`config.mk`:
```
export PLATFORM = asap7
export DESIGN_NAME = regfile_dual
export DESIGN_NICKNAME = d
export VERILOG_FILES = /design/src/rtl/regfile_dual.sv
export SDC_FILE = /design/constraint.sdc
export NUM_CORES = 2
export LEC_CHECK = 0
export BUFFER_PORTS_ARGS = -buffer_cell BUFx2_ASAP7_75t_R
export CAP_MARGIN = 5
export CORE_ASPECT_RATIO = 1.5
export CORE_MARGIN = 1.2
export CORE_UTILIZATION = 55
export CORNER = BC
export CTS_CLUSTER_DIAMETER = 30
export DETAILED_ROUTE_END_ITERATION = 8
export GPL_TIMING_DRIVEN = 0
export PLACE_DENSITY = 0.76
export SLEW_MARGIN = 10
export SYNTH_ARGS = -nofsm -noshare
export SYNTH_HDL_FRONTEND = slang
export SYNTH_SLANG_ARGS = --single-unit
```
`constraint.sdc`:
```
# times in ps, capacitances in fF
create_clock -name clk -period 186 [get_ports clk]
set_input_delay 9.3 -clock clk [delete_from_list [all_inputs] [get_ports clk]]
set_output_delay 9.3 -clock clk [all_outputs]
set_load 2 [all_outputs]
```
`src/rtl/regfile_dual.sv`:
```
// Dual-write, quad-read integer register file for the dual-issue pipeline.
// x0 is hardwired to zero; same-cycle writes are bypassed to the read ports.
module regfile_dual #(
  parameter int DATA_W  = 32,
  parameter int ADDR_W  = 5,
  parameter int REG_NUM = 32
) (
  input  logic              clk,
  input  logic              rst,
  input  logic              we1,
  input  logic [ADDR_W-1:0] waddr1,
  input  logic [DATA_W-1:0] wdata1,
  input  logic              we2,
  input  logic [ADDR_W-1:0] waddr2,
  input  logic [DATA_W-1:0] wdata2,
  input  logic [ADDR_W-1:0] raddr1a,
  input  logic [ADDR_W-1:0] raddr1b,
  input  logic [ADDR_W-1:0] raddr2a,
  input  logic [ADDR_W-1:0] raddr2b,
  output logic [DATA_W-1:0] rdata1a,
  output logic [DATA_W-1:0] rdata1b,
  output logic [DATA_W-1:0] rdata2a,
  output logic [DATA_W-1:0] rdata2b
);

  logic [DATA_W-1:0] regs_q [1:REG_NUM-1];

  function automatic logic in_range(input logic [ADDR_W-1:0] a);
    return (a != '0) && (int'(a) < REG_NUM);
  endfunction

  always_ff @(posedge clk) begin
    if (rst) begin
      // NOTE: the architectural state must read as zero after reset, so the
      // whole array is cleared here; this costs a reset net on every flop.
      for (int i = 1; i < REG_NUM; i++) begin
        regs_q[i] <= '0;
      end
    end else begin
      // NOTE: non-blocking assignments take effect in order, so on an address
      // collision the slot-2 write below overrides slot 1.
      if (we1 && in_range(waddr1)) regs_q[waddr1] <= wdata1;
      if (we2 && in_range(waddr2)) regs_q[waddr2] <= wdata2;
    end
  end

  // Slot 2 is the younger instruction, so its retiring value takes priority.
  function automatic logic [DATA_W-1:0] read_port(
    input logic              rst_v,
    input logic [ADDR_W-1:0] ra,
    input logic              we1_v,
    input logic [ADDR_W-1:0] wa1,
    input logic [DATA_W-1:0] wd1,
    input logic              we2_v,
    input logic [ADDR_W-1:0] wa2,
    input logic [DATA_W-1:0] wd2,
    input logic [DATA_W-1:0] stored
  );
    logic [DATA_W-1:0] val;
    val = '0;
    if (!rst_v && ra != '0) begin
      if (we2_v && wa2 == ra)      val = wd2;
      else if (we1_v && wa1 == ra) val = wd1;
      else                         val = stored;
    end
    return val;
  endfunction

  logic [DATA_W-1:0] stored_1a, stored_1b, stored_2a, stored_2b;

  always_comb begin
    stored_1a = in_range(raddr1a) ? regs_q[raddr1a] : '0;
    stored_1b = in_range(raddr1b) ? regs_q[raddr1b] : '0;
    stored_2a = in_range(raddr2a) ? regs_q[raddr2a] : '0;
    stored_2b = in_range(raddr2b) ? regs_q[raddr2b] : '0;
    rdata1a = read_port(rst, raddr1a, we1, waddr1, wdata1, we2, waddr2, wdata2, stored_1a);
    rdata1b = read_port(rst, raddr1b, we1, waddr1, wdata1, we2, waddr2, wdata2, stored_1b);
    rdata2a = read_port(rst, raddr2a, we1, waddr1, wdata1, we2, waddr2, wdata2, stored_2a);
    rdata2b = read_port(rst, raddr2b, we1, waddr1, wdata1, we2, waddr2, wdata2, stored_2b);
  end

endmodule

```
==> key figures <==
Status
  • Outcome: finished, violations left
  • Failing checks: setup timing

Timing
  • Crit path time final: 376 ps
  • PnR worst setup slack: -190 ps
  • Fin. max-slew vios: 0
  • Worst Clk Skew: 0 ps
  • Crit share post-route: 2.02
  • Final setup violation count: ~200
  • Fin Hold WS: slightly below 7 ps
  • Final hold viol count: 0
  • Normalized max-slew margin: 0.380
  • FMAX: 2.66 GHz
  • Slew @ Worst Pin: 198 ps
  • Setup total negative slack: -21,294 ps
  • RSZ-0062 raised after global routing: true

Die
  • Die height: roughly 63 um
  • Ports: between 200 and 250
  • Core Box Area: approximately 0.0024 mm^2
  • Die area: ~0.0027 mm^2
  • DIE WIDTH: roughly 43 um
  • Starting Density: 0.554
  • Std-Cell Rows: between 200 and 250

Clock network
  • Clk Latency, worst-skew pair: 94 ps
  • Clock Path Buffers: 3
  • Clock transition at path regs: approximately 19 ps
  • Clock Tree Root: BUFx16f
  • Num Clock Sinks: around 990
  • Htree depth: 2
  • CTS buffer count: 48
  • TritonCTS clock tree: built

Worst setup path
  • CP Launch Point: raddr1b[0]
  • CP endpoint: rdata1b[21]
  • Worst Setup Start Kind: input port
  • Worst endpoint data arrival time: 367 ps
  • CP required: 177 ps
  • FF-to-FF Start: regs_q[30][29]
  • Critical Path Stages: 10
  • Crit-path leading delay family: buffers and inverters
  • Crit-path slowest cell: BUFx2
  • FF-to-FF path depth: 6
  • Critical path capture point type: output port
  • Crit-path max cell delay: 55 ps
  • CP max FO: 10
  • Reg2reg setup slack: -8 ps
  • Setup Crit Path Kind: input port to output port
  • CP cell instances: BUFx12f > INVx2 > BUFx3 > BUFx2 > BUFx2 > AO21x1 > AO221x1 > OA211x2 > OA21x2 > BUFx3
  • CP Buf/Inv Count: 6
  • Reg-to-reg endpoint: regs_q[30][29]

Synthesis
  • Dominant cells by area after synthesis: DFFHQNx1 22%, OA211x2 11%, AO221x1 9.1%
  • Avg Cell Area, Syn: about 0.11 um^2
  • Mapped Cells: about 12,000
  • Main flop type after synthesis: DFFHQNx1
  • Syn nets: 12,282
  • Top cell type's share of synthesized area: 0.215
  • Area leader, netlist: DFFHQNx1
  • Synth async-reset ratio: 0
  • Register area share after synthesis: 0.215
  • Register bit total from synthesis: slightly below 1,000
  • Synth unique cells: 42
  • Synthesized area: around 0.0013 mm^2
  • Warnings, synthesis: 2

Power
  • Power Density: between 15,000 and 20,000 mW/mm^2
  • LEAKAGE: roughly 1100 nW
  • Peak supply drop: 16.9 mV

Global route
  • Total GRT Usage: 0.501
  • Largest net degree at the start of global routing: 28
  • Overflow left after global routing: 0
  • First-pass GRT wire length: approximately 140,000 um
  • Vias in the first global route: about 140k

Routing
  • Vias/cell: 13.4
  • WL/cell: just under 9 um
  • Final wirelength: 121,000 um
  • DRT Pass-1 Iters: 9
  • DRC viols: 0
  • Antenna-violating nets left: 0
  • DRT iter0 DRCs: about 12,000
  • Via count: 181,781

Layout
  • Non-Filler Instances: between 10,000 and 15,000
  • Util after Layout: 0.610
  • Share of cells above drive strength 1: 0.468
  • Max reg flops: between 900 and 1,000
  • Nets: ~13,000
  • Fillers: roughly 14,000
  • Top flop regs: regs_q (992)
  • Area delta synth->final: 10.2%
  • Ant. Diodes: 0
  • Largest Register: regs_q

Placement
  • Cells after DPL: between 10,000 and 15,000
  • Placement Setup Slack: -168 ps
  • PortBufs: 192
  • DP HPWL: between 90,000 and 100,000 um
  • Final GP Congestion: 1.05

Worst hold path
  • HP Class: input port to flip-flop

Run
  • Number of max-cap violations: 0
==> final cells by class <==
class / count / area, um^2 / area share
plain buffers: 1519 / 134 / 0.0908
clock buffers: 73 / 25.4 / 0.0171
clock inverters: 13 / 2.00 / 0.00135
inverters: 1252 / 56.2 / 0.0380
multi-input cells: 8421 / 889 / 0.600
flip-flops and latches: 992 / 294 / 0.198
well taps: 558 / 16.3 / 0.0110
repair buffers: 724 / 63.6 / 0.0430
==> how the worst min path moves through the flow <==
| stage | startpoint | end | slack, ps | cells past startpoint |
|---|---|---|---|---|
| after global placement | wdata2[24] | regs_q[8][24] | 43 | 2 |
| after floorplan | wdata2[12] | regs_q[12][12] | 17 | 1 |
| after detailed placement | wdata2[24] | regs_q[8][24] | 43 | 2 |
| final | wdata1[16] | regs_q[29][16] | 7 | 4 |
| after global routing | wdata1[16] | regs_q[29][16] | 6 | 4 |
| after CTS | wdata1[19] | regs_q[9][19] | 0.2 | 4 |
==> cells by family after synthesis <==
kind of cell / after synthesis / synth area share
buffers and inverters: 2771 / 0.127
AND/OR/NAND/NOR: 3504 / 0.229
flip-flops: 992 / 0.215
XOR/XNOR: 19 / 0.00227
AO/OA/AOI/OAI: 4898 / 0.426
==> synthesized netlist by cell type (3+ instances only) <==
library cell	instances
AND2x2	755
AND3x1	178
AND4x1	7
AO21x1	1134
AO221x1	843
AO222x2	172
AO22x1	6
AO32x1	124
AO33x2	5
AOI211x1	5
AOI21x1	36
AOI221x1	15
AOI22x1	329
BUFx2	1322
BUFx3	150
BUFx4	4
BUFx4f	17
BUFx6f	24
DFFHQNx1	992
INVx1	1244
INVx2	5
INVx3	3
NAND2x1	1069
NOR2x1	453
NOR3x1	3
OA211x2	1262
OA21x2	917
OA222x2	17
OA33x2	30
OAI21x1	3
OR2x2	16
OR3x1	961
OR4x1	38
OR5x1	20
XNOR2x2	9
XOR2x2	10
==> routing by layer <==
| layer | vias to the layer above | routed length (um) | track usage |
|---|---|---|---|
| M5 | 5221 | 22700 | 0.541 |
| M3 | 31000 | 38400 | 0.720 |
| M4 | 16058 | 23900 | 0.400 |
| M7 | - | 10700 | 0.351 |
| M1 | 45799 | - | - |
| M6 | 2941 | 6050 | 0.139 |
| M2 | 80762 | 19100 | 0.600 |
==> tightest hold or removal path, stage by stage <==
cell and delay, ps:
BUFx2 17, BUFx2 29, BUFx2 30, AO221x1 24
==> through the flow <==
stage / power [mW] / instance area (um^2)
CTS: 24.0 / 1470
detailed placement: 16.8 / 1390
global placement: 16.7 / 1390
finish: 25.3 / 1480
global route: 24.5 / 1480
floorplan: 14.0 / 1360
==> placed cells by master (no fill, tap or decap), types with 15 or more instances in the layout <==
master | Yosys | layout
BUFx4f | 17 | 95
INVx2 | 5 | 83
AO32x1 | 124 | 118
DFFHQNx2 | 0 | 309
AO221x2 | 0 | 32
OR3x2 | 0 | 35
OA33x2 | 30 | 30
DFFHQNx1 | 992 | 683
BUFx12f | 1 | 44
NAND2x2 | 0 | 16
INVx3 | 3 | 15
OR3x1 | 961 | 926
AND3x2 | 0 | 19
AND3x1 | 178 | 158
BUFx2 | 1322 | 1410
AND2x4 | 0 | 22
INVx1 | 1244 | 1160
NOR2x1 | 453 | 444
OA222x2 | 17 | 17
OR4x1 | 38 | 31
AOI22x1 | 329 | 329
AO21x1 | 1134 | 1104
AOI21x1 | 36 | 36
OA21x2 | 917 | 917
OR2x2 | 16 | 15
OR5x1 | 20 | 20
BUFx3 | 150 | 502
AO21x2 | 0 | 30
OA211x2 | 1262 | 1262
AO222x2 | 172 | 172
AOI221x1 | 15 | 15
AO221x1 | 843 | 811
BUFx6f | 24 | 203
BUFx24 | 0 | 49
AND2x2 | 755 | 733
NAND2x1 | 1069 | 1053
==> power by group <==
| group | switching [mW] | total (mW) | internal (mW) |
|---|---|---|---|
| Combinational | 5.95 | 9.32 | 3.38 |
| Clock | 3.25 | 7.41 | 4.16 |
| Sequential | 0.316 | 8.57 | 8.25 |
| Total | 9.51 | 25.3 | 15.8 |
==> what timing repair did <==
action | CTS | global route
setup buffers | 176 | 74
hold endpoints to repair | 916 | 0
pin swaps | 454 | 280
setup endpoints to repair | 568 | 700
hold buffers | 282 | 0
gates resized for setup | 609 | 188
Note: power is estimated with default switching activity, not from simulation.
